`src/rtl/id_gen_pkg.sv`:
```
// id_gen_pkg: shared ASCII constants, FSM states and character helpers for the identifier path
package id_gen_pkg;

   localparam logic [7:0] CH_A_UP = 8'h41;
   localparam logic [7:0] CH_Z_UP = 8'h5A;
   localparam logic [7:0] CH_A_LO = 8'h61;
   localparam logic [7:0] CH_Z_LO = 8'h7A;
   localparam logic [7:0] CH_0    = 8'h30;

   typedef enum logic [1:0] {
      IDLE = 2'd0,
      CONV = 2'd1,
      LET  = 2'd2,
      DIG  = 2'd3
   } state_e;

   function automatic logic is_letter(input logic [7:0] c);
      return (c >= CH_A_UP && c <= CH_Z_UP) || (c >= CH_A_LO && c <= CH_Z_LO);
   endfunction

   // Anything that is not a letter starts the identifier at 'a'.
   function automatic logic [7:0] sanitize(input logic [7:0] c);
      return is_letter(c) ? c : CH_A_LO;
   endfunction

   // Successor letter, wrapping inside the same case.
   function automatic logic [7:0] next_letter(input logic [7:0] c);
      return c == CH_Z_LO ? CH_A_LO : c == CH_Z_UP ? CH_A_UP : c + 8'd1;
   endfunction

endpackage

```
`src/rtl/id_gen_if.sv`:
```
// id_gen_if: request and character-stream signals of the identifier generator
interface id_gen_if #(
   parameter int NUM_W = 16
);
   logic             start_i;
   logic [7:0]       prefix_i;
   logic [3:0]       nlet_i;
   logic             has_num_i;
   logic [NUM_W-1:0] num_i;
   logic             ready_i;
   logic [7:0]       char_o;
   logic             valid_o;
   logic             last_o;
   logic             busy_o;

   modport master (
      input  start_i, prefix_i, nlet_i, has_num_i, num_i, ready_i,
      output char_o, valid_o, last_o, busy_o
   );

   modport slave (
      output start_i, prefix_i, nlet_i, has_num_i, num_i, ready_i,
      input  char_o, valid_o, last_o, busy_o
   );
endinterface

```
`src/rtl/id_gen_bin2bcd.sv`:
```
// id_gen_bin2bcd: sequential double-dabble, one bit per cycle, done pulses after NUM_W shifts
module id_gen_bin2bcd #(
   parameter int NUM_W = 16,
   parameter int DIG_N = 5
) (
   input  logic               clk,
   input  logic               reset,
   input  logic               go,
   input  logic [NUM_W-1:0]   bin,
   output logic [4*DIG_N-1:0] bcd,
   output logic               done
);
   localparam int CNT_W = $clog2(NUM_W + 1);

   logic [NUM_W-1:0]   bin_q;
   logic [4*DIG_N-1:0] bcd_q, bcd_d, adj;
   logic [CNT_W-1:0]   cnt_q;
   logic               done_q;

   // add-3 correction on every digit >= 5, then shift in the next binary bit
   always_comb begin
      adj = bcd_q;
      for (int k = 0; k < DIG_N; k++)
         adj[4*k +: 4] = bcd_q[4*k +: 4] >= 4'd5 ? bcd_q[4*k +: 4] + 4'd3 : bcd_q[4*k +: 4];
      bcd_d = (adj << 1) | {{(4*DIG_N-1){1'b0}}, bin_q[NUM_W-1]};
   end

   // conversion register: load on go, then shift for NUM_W cycles
   always_ff @(posedge clk) begin
      if (reset) begin
         bin_q  <= '0;
         bcd_q  <= '0;
         cnt_q  <= '0;
         done_q <= 1'b0;
      end else if (go) begin
         bin_q  <= bin;
         bcd_q  <= '0;
         cnt_q  <= CNT_W'(NUM_W);
         done_q <= 1'b0;
      end else if (cnt_q != '0) begin
         bin_q  <= bin_q << 1;
         bcd_q  <= bcd_d;
         cnt_q  <= cnt_q - CNT_W'(1);
         done_q <= cnt_q == CNT_W'(1);
      end else begin
         done_q <= 1'b0;
      end
   end

   assign bcd  = bcd_q;
   assign done = done_q;
endmodule

```
`src/rtl/id_gen.sv`:
```
// id_gen: emits a legal identifier (letters then optional decimal suffix) one character per handshake
module id_gen
   import id_gen_pkg::*;
#(
   parameter int NUM_W = 16,
   parameter int DIG_N = 5
) (
   input logic       clk,
   input logic       reset,
   id_gen_if.master  bus
);
   localparam int IDX_W = $clog2(DIG_N + 1);

   state_e             state_q, state_d;
   logic [7:0]         let_q, let_d;
   logic [3:0]         cnt_q, cnt_d;
   logic               has_num_q, has_num_d;
   logic [IDX_W-1:0]   idx_q, idx_d, msd;
   logic [4*DIG_N-1:0] bcd;
   logic [3:0]         dig;
   logic               conv_go, conv_done, hs;

   assign conv_go = state_q == IDLE && bus.start_i;

   id_gen_bin2bcd #(.NUM_W(NUM_W), .DIG_N(DIG_N)) u_bin2bcd (
      .clk  (clk),
      .reset(reset),
      .go   (conv_go),
      .bin  (bus.num_i),
      .bcd  (bcd),
      .done (conv_done)
   );

   // leading-zero scan: index of the most significant non-zero digit, 0 for a zero value
   always_comb begin
      msd = '0;
      for (int k = 0; k < DIG_N; k++)
         if (bcd[4*k +: 4] != 4'd0) msd = IDX_W'(k);
   end

   assign dig         = bcd[{idx_q, 2'b00} +: 4];
   assign bus.valid_o = state_q == LET || state_q == DIG;
   assign bus.busy_o  = state_q != IDLE;
   assign bus.char_o  = state_q == LET ? let_q : state_q == DIG ? CH_0 + {4'd0, dig} : 8'h00;
   assign bus.last_o  = state_q == LET ? cnt_q == 4'd1 && !has_num_q : state_q == DIG && idx_q == '0;
   assign hs          = bus.valid_o && bus.ready_i;

   // next state, letter/digit sequencing and request capture
   always_comb begin
      state_d   = state_q;
      let_d     = let_q;
      cnt_d     = cnt_q;
      has_num_d = has_num_q;
      idx_d     = idx_q;
      unique case (state_q)
         IDLE: if (bus.start_i) begin
            state_d   = CONV;
            let_d     = sanitize(bus.prefix_i);
            cnt_d     = bus.nlet_i == 4'd0 ? 4'd1 : bus.nlet_i;
            has_num_d = bus.has_num_i;
         end
         CONV: if (conv_done) begin
            state_d = LET;
            idx_d   = msd;
         end
         LET: if (hs) begin
            state_d = cnt_q == 4'd1 ? (has_num_q ? DIG : IDLE) : LET;
            let_d   = cnt_q == 4'd1 ? let_q : next_letter(let_q);
            cnt_d   = cnt_q == 4'd1 ? cnt_q : cnt_q - 4'd1;
         end
         DIG: if (hs) begin
            state_d = idx_q == '0 ? IDLE : DIG;
            idx_d   = idx_q == '0 ? idx_q : idx_q - IDX_W'(1);
         end
         default: state_d = IDLE;
      endcase
   end

   // state and latched request registers
   always_ff @(posedge clk) begin
      if (reset) begin
         state_q   <= IDLE;
         let_q     <= '0;
         cnt_q     <= '0;
         has_num_q <= 1'b0;
         idx_q     <= '0;
      end else begin
         state_q   <= state_d;
         let_q     <= let_d;
         cnt_q     <= cnt_d;
         has_num_q <= has_num_d;
         idx_q     <= idx_d;
      end
   end
endmodule
```
`src/flat_wrapper.sv`:
```
// flat-port wrapper written by rule: the top's interface ports become plain ports
module id_gen_flat import id_gen_pkg::*;
#(
   parameter int NUM_W = 16,
   parameter int DIG_N = 5
)
  (clk, reset, bus_start_i, bus_prefix_i, bus_nlet_i, bus_has_num_i, bus_num_i, bus_ready_i, bus_char_o, bus_valid_o, bus_last_o, bus_busy_o);
  id_gen_if #(.NUM_W(NUM_W)) bus_i ();
  input logic clk;
  input logic reset;
  input wire logic [$bits(bus_i.start_i)-1:0] bus_start_i;
  input wire logic [$bits(bus_i.prefix_i)-1:0] bus_prefix_i;
  input wire logic [$bits(bus_i.nlet_i)-1:0] bus_nlet_i;
  input wire logic [$bits(bus_i.has_num_i)-1:0] bus_has_num_i;
  input wire logic [$bits(bus_i.num_i)-1:0] bus_num_i;
  input wire logic [$bits(bus_i.ready_i)-1:0] bus_ready_i;
  output wire logic [$bits(bus_i.char_o)-1:0] bus_char_o;
  output wire logic [$bits(bus_i.valid_o)-1:0] bus_valid_o;
  output wire logic [$bits(bus_i.last_o)-1:0] bus_last_o;
  output wire logic [$bits(bus_i.busy_o)-1:0] bus_busy_o;
  assign bus_i.start_i = bus_start_i;
  assign bus_i.prefix_i = bus_prefix_i;
  assign bus_i.nlet_i = bus_nlet_i;
  assign bus_i.has_num_i = bus_has_num_i;
  assign bus_i.num_i = bus_num_i;
  assign bus_i.ready_i = bus_ready_i;
  assign bus_char_o = bus_i.char_o;
  assign bus_valid_o = bus_i.valid_o;
  assign bus_last_o = bus_i.last_o;
  assign bus_busy_o = bus_i.busy_o;
  id_gen #(.NUM_W(NUM_W), .DIG_N(DIG_N)) u_core (.clk(clk), .reset(reset), .bus(bus_i));
endmodule
```
`config.mk`:
```
export PLATFORM = asap7
export DESIGN_NAME = id_gen_flat
export DESIGN_NICKNAME = d
export VERILOG_FILES = /design/src/rtl/id_gen_pkg.sv /design/src/rtl/id_gen_if.sv /design/src/rtl/id_gen_bin2bcd.sv /design/src/rtl/id_gen.sv /design/src/flat_wrapper.sv
export SDC_FILE = /design/constraint.sdc
export NUM_CORES = 1
export LEC_CHECK = 0
export ABC_AREA = 1
export ABC_CLOCK_PERIOD_IN_PS = 250
export BUFFER_PORTS_ARGS = -buffer_cell BUFx2_ASAP7_75t_R
export CORE_MARGIN = 1
export CORE_UTILIZATION = 54
export CORNER = TC
export CTS_CLUSTER_DIAMETER = 30
export DETAILED_ROUTE_END_ITERATION = 8
export GPL_ROUTABILITY_DRIVEN = 0
export GPL_TIMING_DRIVEN = 0
export PLACE_DENSITY = 0.79
export REMOVE_ABC_BUFFERS = 1
export SYNTH_ARGS = -nofsm -noshare
export SYNTH_HDL_FRONTEND = slang
export SYNTH_SLANG_ARGS = --single-unit
```
`constraint.sdc`:
```
# times in ps, capacitances in fF
create_clock -name clk -period 250 [get_ports clk]
set_input_delay 12.5 -clock clk [delete_from_list [all_inputs] [get_ports clk]]
set_output_delay 12.5 -clock clk [all_outputs]
set_load 5 [all_outputs]
```
* Word level (Yosys, flattened, before mapping) *
Cells that the tools add are included.

storage, ports and cells
  register bits after elaboration = 60
  bits of input ports = 33
  output and inout bits = 11
  logic and storage cells = 112

cells by class
  $add $sub $neg = 10
  order comparisons = 9
  equality and inequality tests = 13
  shift operators = 1
  multiplexer cells = 40
  bitwise operators = 2
  reductions and logical operators = 27

operators by type and width
  kind                                                                              count
  8-bit two-way mux                                                                 8
  16-bit two-way mux                                                                2
  4-bit two-way mux                                                                 8
  4-bit by 3-bit >= comparator with 1-bit output, second input constant             5
  20-bit by 1-bit bitwise OR with 20-bit output                                     1
  20-bit by 6-bit variable part select with 4-bit output                            1
  2-bit two-way mux                                                                 9
  4-bit by 2-bit adder with 4-bit output, second input constant                     4
  8-bit by 7-bit == test with 1-bit output, second input constant                   2
  8-bit by 7-bit >= comparator with 1-bit output, second input constant             2
  8-bit by 7-bit less-or-equal comparator with 1-bit output, second input constant  2
  8-bit one-hot mux with 2 select lines                                             1
  4-bit nonzero test                                                                4
  3-bit two-way mux                                                                 5
  4-bit AND reduction                                                               3
  5-bit two-way mux                                                                 2
  8-bit by 1-bit adder with 8-bit output, second input constant                     1
  2-bit != test, second input constant                                              4
  2-bit one-hot mux with 4 select lines                                             1
  4-bit one-hot mux with 2 select lines                                             1
  2-bit nonzero test                                                                4
  6-bit by 4-bit adder with 7-bit output, first input constant                      1
  1-bit logical AND                                                                 6
  3-bit one-hot mux with 2 select lines                                             1
  other kinds (20)                                                                  24

* Longest topological paths before layout *
Gate-level depths: netlist of the first run.

  depth after elaboration = 7
  gate-level depth with buffers = 9
  depth with buffers taken out = 8

* Cells and area by module *
Synthesis of the first run repeated with hierarchy kept, for this count alone.

unflattened totals
  cells, all modules = 541
  area total of the unflattened synthesis = 64.866 µm²

modules (own cells, without submodules)
  module          times used  cells each  area an instance (µm²)  sequential area each (µm²)
  id_gen_bin2bcd  1           300         38.039                  12.247
  id_gen          1           241         26.827                  5.249

* Least setup slack after synthesis of the first run *
Ideal clock, no wire load.

  path kind = reg2reg
  from = register u_core.state_q[1]
  to = register u_core.cnt_q[2]
  library setup time = 20.4 ps
  data arrival time = 231.2 ps
  required time = 229.6 ps
  path slack = -1.6 ps
  stages on the path, launching flop included = 10
  buffers on the path = 1
  cell sequence = DFFHQNx1 BUFx12f INVx8 NAND2x2 AOI21x1 INVx3 NOR2x2 OA21x2 NOR2x1 NOR2x2

between the ends
  cells in the longest elaborated chain, start to end = 5
  elaborated cells between the ends (all ways) = 11

ends and longest elaborated chain
  what                                                    line                RTL
  start, declared                                         id_gen.sv:14        state_e state_q, state_d;
  start signal, assigned                                  id_gen.sv:88        state_q <= state_d;
  2-bit == test                                           id_gen.sv:42        assign bus.valid_o = state_q == LET || state_q == DIG;
  1-bit logical OR (*)                                    id_gen.sv:42
  net bus_valid_o                                         flat_wrapper.sv:18  output wire logic [$bits(bus_i.valid_o)-1:0] bus_valid_o;
  1-bit logical AND (*)                                   id_gen.sv:46        assign hs = bus.valid_o && bus.ready_i;
  2-bit by 1-bit != test with 1-bit output (no line) (*)  --
  4-bit AND reduction (no line) (*)                       --
  end signal, assigned                                    id_gen.sv:90        cnt_q <= cnt_d;
  end, declared                                           id_gen.sv:16        logic [3:0] cnt_q, cnt_d;

The timed path passes the listed nets; every way through them passes the cells marked *.
A chain may end at the register's enable or synchronous reset.

* Worst setup path after layout of the first run *
  from = register u_core.state_q[1]
  to = register u_core.let_q[6]

between the ends
  cells in the longest elaborated chain, start to end = 5
  elaborated cells between the ends (all ways) = 11

ends and longest elaborated chain
  what                                                line                        RTL
  2-bit == test, on equally long branches             id_gen.sv:42, id_gen.sv:55
  1-bit logical OR                                    id_gen.sv:42
  1-bit logical AND                                   id_gen.sv:46
  2-bit by 1-bit != test with 1-bit output (no line)  --
  4-bit AND reduction (no line)                       --
  end signal, assigned                                id_gen.sv:89                let_q <= let_d;
  end, declared                                       id_gen.sv:15                logic [7:0] let_q, let_d;

Several ways; a longest one is shown, not always the timed one.

==> results of run 1 <==
[power breakdown]
group | switching (mW) | leakage, nW | internal [mW]
Clock | 0.112 | 2.26 | 0.123
Sequential | 0.0975 | 13.7 | 0.421
Combinational | 0.547 | 62.5 | 0.500
Total | 0.757 | 78.5 | 1.04
[kinds of logic (layout without fill, tap and decap cells)]
logic type	Yosys count	after routing	synth area share, %
flip-flops	60	60	29.7
XOR/XNOR	11	11	3.00
AO/OA/AOI/OAI	179	179	33.3
AND/OR/NAND/NOR	154	160	25.3
buffers and inverters	81	246	8.66
[flip-flops by register name (all words and copies together), names as in the netlist]
register                flops
u_core.u_bin2bcd.bcd       20
u_core.u_bin2bcd.bin_q     16
u_core.let_q                8
u_core.u_bin2bcd.cnt_q      5
u_core.cnt_q                4
u_core.idx_q                3
u_core.state_q              2
u_core.has_num_q            1
u_core.u_bin2bcd.done       1
[layer usage]
metal | global-route usage [%] | vias to the layer above | wire length, microns
M5 | 2.86 | 0 | 56
M2 | 21.9 | 2794 | 504
M1 | - | 1970 | -
M7 | 0 | - | 0
M4 | 2.66 | 51 | 153
M6 | 0 | 0 | 0
M3 | 22.3 | 336 | 832
[worst paths after layout]
path / endpoint / startpoint / cells after the start
worst max-delay path: u_core.let_q[6] / u_core.state_q[1] / 12
worst min-delay path: u_core.let_q[0] / bus_prefix_i[0] / 5
worst max register to register: u_core.let_q[6] / u_core.state_q[1] / 12
worst min register to register: u_core.u_bin2bcd.bcd[0] / u_core.u_bin2bcd.bin_q[15] / 2
[worst reg2reg max path: stages (launching register included)]
cell	delay (ps)
DFFHQNx2	69
BUFx6f	24
BUFx6f	18
BUFx12f	18
INVx8	9
BUFx6f	17
NAND2x2	11
AOI21x1	21
BUFx3	29
NAND2x2	19
OAI21x1	20
NAND2x1	15
AOI21x1	14
[cell type report]
cell class	instances	area [sq um]
inverter	55	2.92
sequential	60	17.6
clock buffer	15	1.76
tap	76	2.22
fill	402	26.9
clock inverter	1	0.0729
timing repair buffer	175	16.4
multi-input combinational	350	38.6
[what timing repair did]
item / 4_1_cts / 5_1_grt
setup endpoints to repair: 70 / 68
pin swaps: 25 / 48
cloned: 4 / 4
setup buffers: 42 / 29
hold buffers: 46 / 14
resized for setup: 56 / 53
hold endpoints to repair: 26 / 14
[placed cells by master (no fill, tap or decap), types with 14 or more instances in the layout]
cell type and count:
DFFHQNx1 55, NOR2x1 35, OAI21x1 14, NOR2x2 24, NAND2x1 34, AOI22x1 17, OR3x1 18, BUFx6f 29
AO21x1 45, BUFx3 50, BUFx2 101, OA21x2 50, AOI21x1 41, AND2x2 14, INVx1 43
[through the flow]
stage                     utilization [%]  power [mW]  setup TNS, ps
after floorplan                         -        1.09          -6189
after global placement               58.0        1.11          -8134
after CTS                            68.9        1.66           -957
final                                74.8        1.80          -2122
after detailed placement             58.4        1.33          -6485
after global routing                 74.8        1.85          -2442
==> impl_metrics.tcl, run 1 <==
set metrics [dict create \
    fin_crit_sh_pct 122 \
    dieArea_sq_um 155 \
    grt_pass1_wl_microns 2060 \
    yosys.cell_count.top_type "DFFHQNx1" \
    start_util_pct 55.4 \
    async_flop_share_pct 0 \
    rsz0062_at_grt "yes" \
    drv_cap 0 \
    synthTopCellsByCount "DFFHQNx1, INVx1, OA21x2" \
    synth_area_leaders "DFFHQNx1, OA21x2, AOI21x1" \
    ioPinCount 44 \
    synth_top_area_cell "DFFHQNx1" \
    numCtsBuffers 9 \
    failed_checks "setup timing" \
    arrival_ps 351 \
    outcome "complete, but fails checks" \
    path_class "reg -> reg" \
    path_buf_inv 6 \
    avgSynthCellArea_sq_um 0.121 \
    wire_per_inst_microns 2.11 \
    dr.pass1.iters 4 \
    grt-ovfl-total 0 \
    cts-root-buf "BUFx2" \
    synth_cell_types 33 \
    dp_cells 579 \
    worst_pin_slew_ps 178 \
    cts_buffer_depth 2 \
    drt-total-wl_microns 1550 \
    slowest_delay_ps 69 \
    design_area_sq_um 79.5 \
    clk_pin_slew_ps 38 \
    finClkSkew_ps 8.26 \
    rows 38 \
    setup_ws_ps -55.5 \
    postRouteAntennaNets 0 \
    synth_warnings 1 \
    cts_num_sinks 60 \
    htree_levels 3 \
    drc_errors 0 \
    leakage_nw 78.5 \
    crit_required_ps 295 \
    worst_hold_slack_ps 2.14 \
    path_max_fanout 7 \
    post_dp_cell_area_sq_um 62.1 \
    min_period_ps 306 \
    coreArea_sq_um 106 \
    cts_tree "built" \
    port-buffer-count 43 \
    relSlewSlack_pct 44.4 \
    dieHeight_microns 12.4 \
    ys_ff_latch 60 \
    drive_gt1_share_pct 49.8 \
    final_hold_viol_count 0 \
    p_per_area_nw_per_um2 22600 \
    holdCritPathClass "in -> reg" \
    fin_nets 684 \
    path_cells "BUFx6f > BUFx6f > BUFx12f > INVx8 > BUFx6f > NAND2x2 > AOI21x1 > BUFx3 > NAND2x2 > OAI21x1 > NAND2x1 > AOI21x1" \
    ys_seq_area_share_pct 29.7 \
    syn_inst 485 \
    netlist.area_leader.share_pct 29.7 \
    maxSlewViolCount 0 \
    track_usage_pct 10.3 \
    n_antenna_cell 0 \
    grt_start_max_net_pins 33 \
    vias 5151 \
    syn_area_sq_um 58.9 \
    cp_top_family "buffers and inverters" \
    first_global_vias 4608 \
    die_width_microns 12.4 \
    routed_via_density 7.04 \
    finalNonFillerCells 732 \
    post-place-ws_ps -218 \
    crit_slowest_cell "DFFHQNx2" \
    setup_viol 70 \
    crit_path_start_kind "flop" \
    area_delta_synth_final_pct 35.0 \
    clock_latency_ps 66 \
    dp_hpwl_microns 749 \
    critPathCaptureType "flop" \
    synth_flop_cell "DFFHQNx1" \
    dr.first_iter.drc_count 67 \
    fmax_mhz 3270 \
    worst_ir_drop_vdd_v 0.0104 \
    rrSetupSlack_ps -56 \
    crit_top_cell "BUFx6f" \
]
Note: power is estimated with default switching activity, not from simulation.
==> run 2: changes to the inputs <==
- BUFFER_PORTS_ARGS: -buffer_cell BUFx2_ASAP7_75t_R -> -buffer_cell BUFx4_ASAP7_75t_R
- CORE_MARGIN: 1 -> not set
==> impl_metrics.tcl, run 2 (same netlist as run 1, synthesis figures left out) <==
set metrics [dict create \
    worst_hold_slack_ps 2.51 \
    path_class "reg -> out" \
    htree_levels 3 \
    arrival_ps 283 \
    rsz0062_at_grt "yes" \
    dr.first_iter.drc_count 118 \
    worst_ir_drop_vdd_v 0.0105 \
    die_width_microns 12.4 \
    crit_required_ps 238 \
    area_delta_synth_final_pct 30.0 \
    r2r_cells 11 \
    reg2reg_to "u_core.let_q[0]" \
    cts_num_sinks 60 \
    fill_cells 482 \
    power_frac_comb_pct 58.4 \
    relSlewSlack_pct 60.1 \
    failed_checks "setup timing" \
    postRouteAntennaNets 0 \
    critPathCaptureType "primary output" \
    start_util_pct 55.4 \
    power_mw 1.67 \
    grt_start_max_net_pins 33 \
    drc_errors 0 \
    clockPowerShare_pct 11.1 \
    fin_nets 664 \
    most-common-layout-cells "BUFx2, DFFHQNx1, OA21x2" \
    clock_latency_ps 64 \
    cp_top_family "compound AO/OA/AOI/OAI gates" \
    numCtsBuffers 9 \
    dr.pass1.iters 3 \
    n_antenna_cell 0 \
    grt-ovfl-total 0 \
    vias 4854 \
    path_max_fanout 4 \
    finClkSkew_ps 6.29 \
    setup_viol 61 \
    drive_gt1_share_pct 45.6 \
    hp-start "bus_nlet_i[2]" \
    multi_input_area_sq_um 37.6 \
    p_sw_share_pct 42.4 \
    leakage_nw 74.9 \
    finalNonFillerCells 712 \
    hold_depth 5 \
    first_global_vias 4559 \
    dieArea_sq_um 155 \
    cts-root-buf "BUFx2" \
    min_to "u_core.cnt_q[2]" \
    crit_path_start_kind "flop" \
    regArea_sq_um 17.6 \
    layout_commonest_cell "BUFx2" \
    holdCritPathClass "in -> reg" \
    slowest_delay_ps 67 \
    cts_buffer_depth 2 \
    min_period_ps 295 \
    p_per_area_nw_per_um2 21800 \
    dp_hpwl_microns 742 \
    coreArea_sq_um 106 \
    r2r-start "u_core.state_q[1]" \
    fmax_mhz 3390 \
    largest_register_ffs 20 \
    port-buffer-count 43 \
    drt-total-wl_microns 1340 \
    outcome "complete, but fails checks" \
    path_cells "BUFx6f > NOR2x2 > INVx2 > AO21x2 > INVx2 > OA21x2 > AO21x1 > BUFx6f" \
    clk_pin_slew_ps 34 \
    worst_pin_slew_ps 128 \
    ioPinCount 44 \
    final_hold_viol_count 0 \
    track_usage_pct 10.2 \
    switchingPower_uw 709 \
    path_buf_inv 4 \
    final.setup.tns_ps -1139 \
    fin_crit_sh_pct 118 \
    dp_cells 579 \
    drv_cap 0 \
    setup_ws_ps -45.1 \
    routed_via_density 6.82 \
    rrSetupSlack_ps -29 \
    crit_slowest_cell "DFFHQNx2" \
    grt_pass1_wl_microns 2040 \
    rows 38 \
    dieHeight_microns 12.4 \
    maxSlewViolCount 0 \
    wire_per_inst_microns 1.88 \
    seqPwrFrac_pct 30.5 \
    cts_tree "built" \
    internal-power_uw 964 \
]
## run 2: power groups by stage
stage	registers [mW]	clock network (mW)	logic [mW]
6_report	0.510	0.186	0.976
5_1_grt	0.516	0.196	1.02
4_1_cts	0.507	0.185	0.935
3_5_place_dp	0.528	0	0.805
3_3_place_gp	0.486	0	0.636
2_1_floorplan	0.487	0	0.605
## run 2: how the worst max path moves through the flow
stage | startpoint | end | slack [ps] | depth (start not counted)
after global routing | u_core.state_q[1] | bus_char_o[0] | -55 | 8
after global placement | u_core.state_q[1] | u_core.u_bin2bcd.bcd[18] | -213 | 7
after CTS | u_core.state_q[1] | bus_char_o[0] | -44 | 8
after detailed placement | u_core.state_q[1] | u_core.u_bin2bcd.bcd[18] | -219 | 7
final | u_core.state_q[1] | bus_char_o[0] | -45 | 8
after floorplan | u_core.state_q[1] | u_core.u_bin2bcd.bcd[10] | -172 | 7
## run 2: cell type report
class                   count  area share, %
clock buffers              13           1.52
clock inverters             3          0.286
inverters                  55           3.67
multi-input cells         351           49.1
flip-flops and latches     60           22.9
well taps                  76           2.89
repair buffers            154           19.6
## run 2: worst register-to-register path: cells and delay by family (launching register included)
kind                   cells  stage delay (ps)
AO/OA/AOI/OAI              2               37
buffers and inverters      5               96
flip-flops                 1               67
AND/OR/NAND/NOR            4               67
## run 2: layer usage
| metal | global-route usage [%] | wire, microns | up-vias |
|---|---|---|---|
| M2 | 22.3 | 462 | 2587 |
| M4 | 2.03 | 134 | 42 |
| M7 | 0 | 0 | - |
| M1 | - | - | 1931 |
| M3 | 21.9 | 704 | 294 |
| M6 | 0 | 0 | 0 |
| M5 | 3.16 | 37 | 0 |
## run 2: repair_timing
item	CTS	global route
pin swaps	14	7
hold buffers	44	2
resized for setup	63	5
endpoints found under the setup margin	70	65
gates cloned	7	2
setup buffers	47	16
hold endpoints to repair	27	2
## run 2: metrics by stage
step	setup WS (ps)	instance area (sq um)	utilization, %
2_1_floorplan	-172	56.4	-
4_1_cts	-44.5	74.5	70.1
6_report	-45.1	76.6	72.0
3_3_place_gp	-213	63.0	59.2
5_1_grt	-55.4	76.6	72.0
3_5_place_dp	-219	63.3	59.5
==> run 3: changes to the inputs <==
- SETUP_SLACK_MARGIN: not set -> 5.0
- TNS_END_PERCENT: not set -> 1
==> impl_metrics.tcl, run 3 (same netlist as run 1, synthesis figures left out) <==
set metrics [dict create \
    fin_util_pct 67.1 \
    dr.pass1.iters 3 \
    p_sw_share_pct 42.6 \
    critPathCaptureType "flop" \
    seqPwrFrac_pct 32.7 \
    vias 4457 \
    fmax_mhz 3330 \
    dieArea_sq_um 155 \
    start_util_pct 55.4 \
    crit_path_start_kind "flop" \
    largest_register_ffs 20 \
    path_max_fanout 32 \
    final_hold_viol_count 0 \
    power_mw 1.56 \
    die_width_microns 12.4 \
    track_usage_pct 9.15 \
    relSlewSlack_pct 56.5 \
    rsz0062_at_grt "yes" \
    crit_required_ps 298 \
    design_area_sq_um 71.3 \
    outcome "complete, but fails checks" \
    drt-total-wl_microns 1110 \
    rows 38 \
    cts-root-buf "BUFx2" \
    dieHeight_microns 12.4 \
    post_dp_cell_area_sq_um 63.3 \
    leakage_nw 67.4 \
    grt_start_max_net_pins 33 \
    area_delta_synth_final_pct 21.1 \
    path_class "reg -> reg" \
    setup_ws_ps -50.6 \
    coreArea_sq_um 106 \
    worst_pin_slew_ps 139 \
    dp_cells 579 \
    most-common-layout-cells "BUFx2, DFFHQNx1, OA21x2" \
    dp_hpwl_microns 742 \
    worst_ir_drop_vdd_v 0.0114 \
    cts_num_sinks 60 \
    clk_pin_slew_ps 34 \
    htree_levels 3 \
    drive_gt1_share_pct 40.7 \
    drv_cap 0 \
    setup_viol 58 \
    final.setup.tns_ps -1674 \
    failed_checks "setup timing" \
    internal-power_uw 896 \
    fin_crit_sh_pct 120 \
    grt-ovfl-total 0 \
    switchingPower_uw 664 \
    routed_via_density 6.72 \
    power_frac_comb_pct 55.5 \
    first_global_vias 4280 \
    cts_tree "built" \
    post-place-ws_ps -219 \
    dr.first_iter.drc_count 94 \
    finClkSkew_ps 6.93 \
    ioPinCount 44 \
    numCtsBuffers 9 \
    clockPowerShare_pct 11.8 \
    port-buffer-count 43 \
    fin_nets 615 \
    worst_hold_slack_ps 3.39 \
    postRouteAntennaNets 0 \
    drc_errors 0 \
    cts_buffer_depth 2 \
    p_per_area_nw_per_um2 21900 \
    grt_pass1_wl_microns 1850 \
    n_antenna_cell 0 \
    wire_per_inst_microns 1.67 \
    clock_latency_ps 64 \
    arrival_ps 348 \
    holdCritPathClass "in -> reg" \
    maxSlewViolCount 0 \
    finalNonFillerCells 663 \
    min_period_ps 301 \
]
-- run 3: cell types whose count changed in the layout (fill, tap and decap cells not counted), moves of 2 or more --
cell	delta
BUFx3	-34
BUFx6f	-9
NAND2x2	-2
NOR2x2	-4
-- run 3: final timing paths --
| check | startpoint | to | slack (ps) | depth (start not counted) |
|---|---|---|---|---|
| setup / recovery | u_core.u_bin2bcd.cnt_q[1] | u_core.u_bin2bcd.bin_q[6] | -51 | 6 |
| hold / removal | reset | u_core.u_bin2bcd.bin_q[3] | 3 | 3 |
| setup reg to reg | u_core.u_bin2bcd.cnt_q[1] | u_core.u_bin2bcd.bin_q[6] | -51 | 6 |
| hold reg to reg | u_core.u_bin2bcd.bin_q[15] | u_core.u_bin2bcd.bcd[0] | 65 | 2 |
-- run 3: critical path: stages, from the launching register on --
cell,delay [ps]
DFFHQNx1,69
AND2x2,32
AND3x4,46
INVx8,25
BUFx16f,31
OR3x1,39
AOI21x1,13
-- run 3: power by group through the flow --
stage / clock [mW] / sequential [mW] / combinational (mW)
6_report: 0.184 / 0.510 / 0.866
5_1_grt: 0.195 / 0.516 / 0.907
4_1_cts: 0.185 / 0.510 / 0.865
3_5_place_dp: 0 / 0.528 / 0.805
3_3_place_gp: 0 / 0.486 / 0.636
2_1_floorplan: 0 / 0.487 / 0.605
-- run 3: cell type report --
type	instances	area (sq um)
clock buffer	13	1.17
clock inverter	3	0.219
fill	527	35.0
inverter	55	2.83
multi-input combinational	346	36.7
sequential	60	17.6
tap	76	2.22
timing repair buffer	110	10.6
-- run 3: layer usage --
metal	routed length [microns]	up-vias	global-route usage [%]	share of wire, %
M1	-	1827	-	-
M2	431	2389	20.5	39
M3	553	202	18.7	50
M4	87	39	1.92	7.9
M5	36	0	3.38	3.2
M6	0	0	0	0
M7	0	-	0	0
-- run 3: timing repair --
action,in CTS,in global routing
setup buffers,18,2
hold endpoints to repair,27,2
cloned,2,0
gates resized for setup,49,1
endpoints found under the setup margin,70,67
pin swaps,15,7
hold buffers,44,2
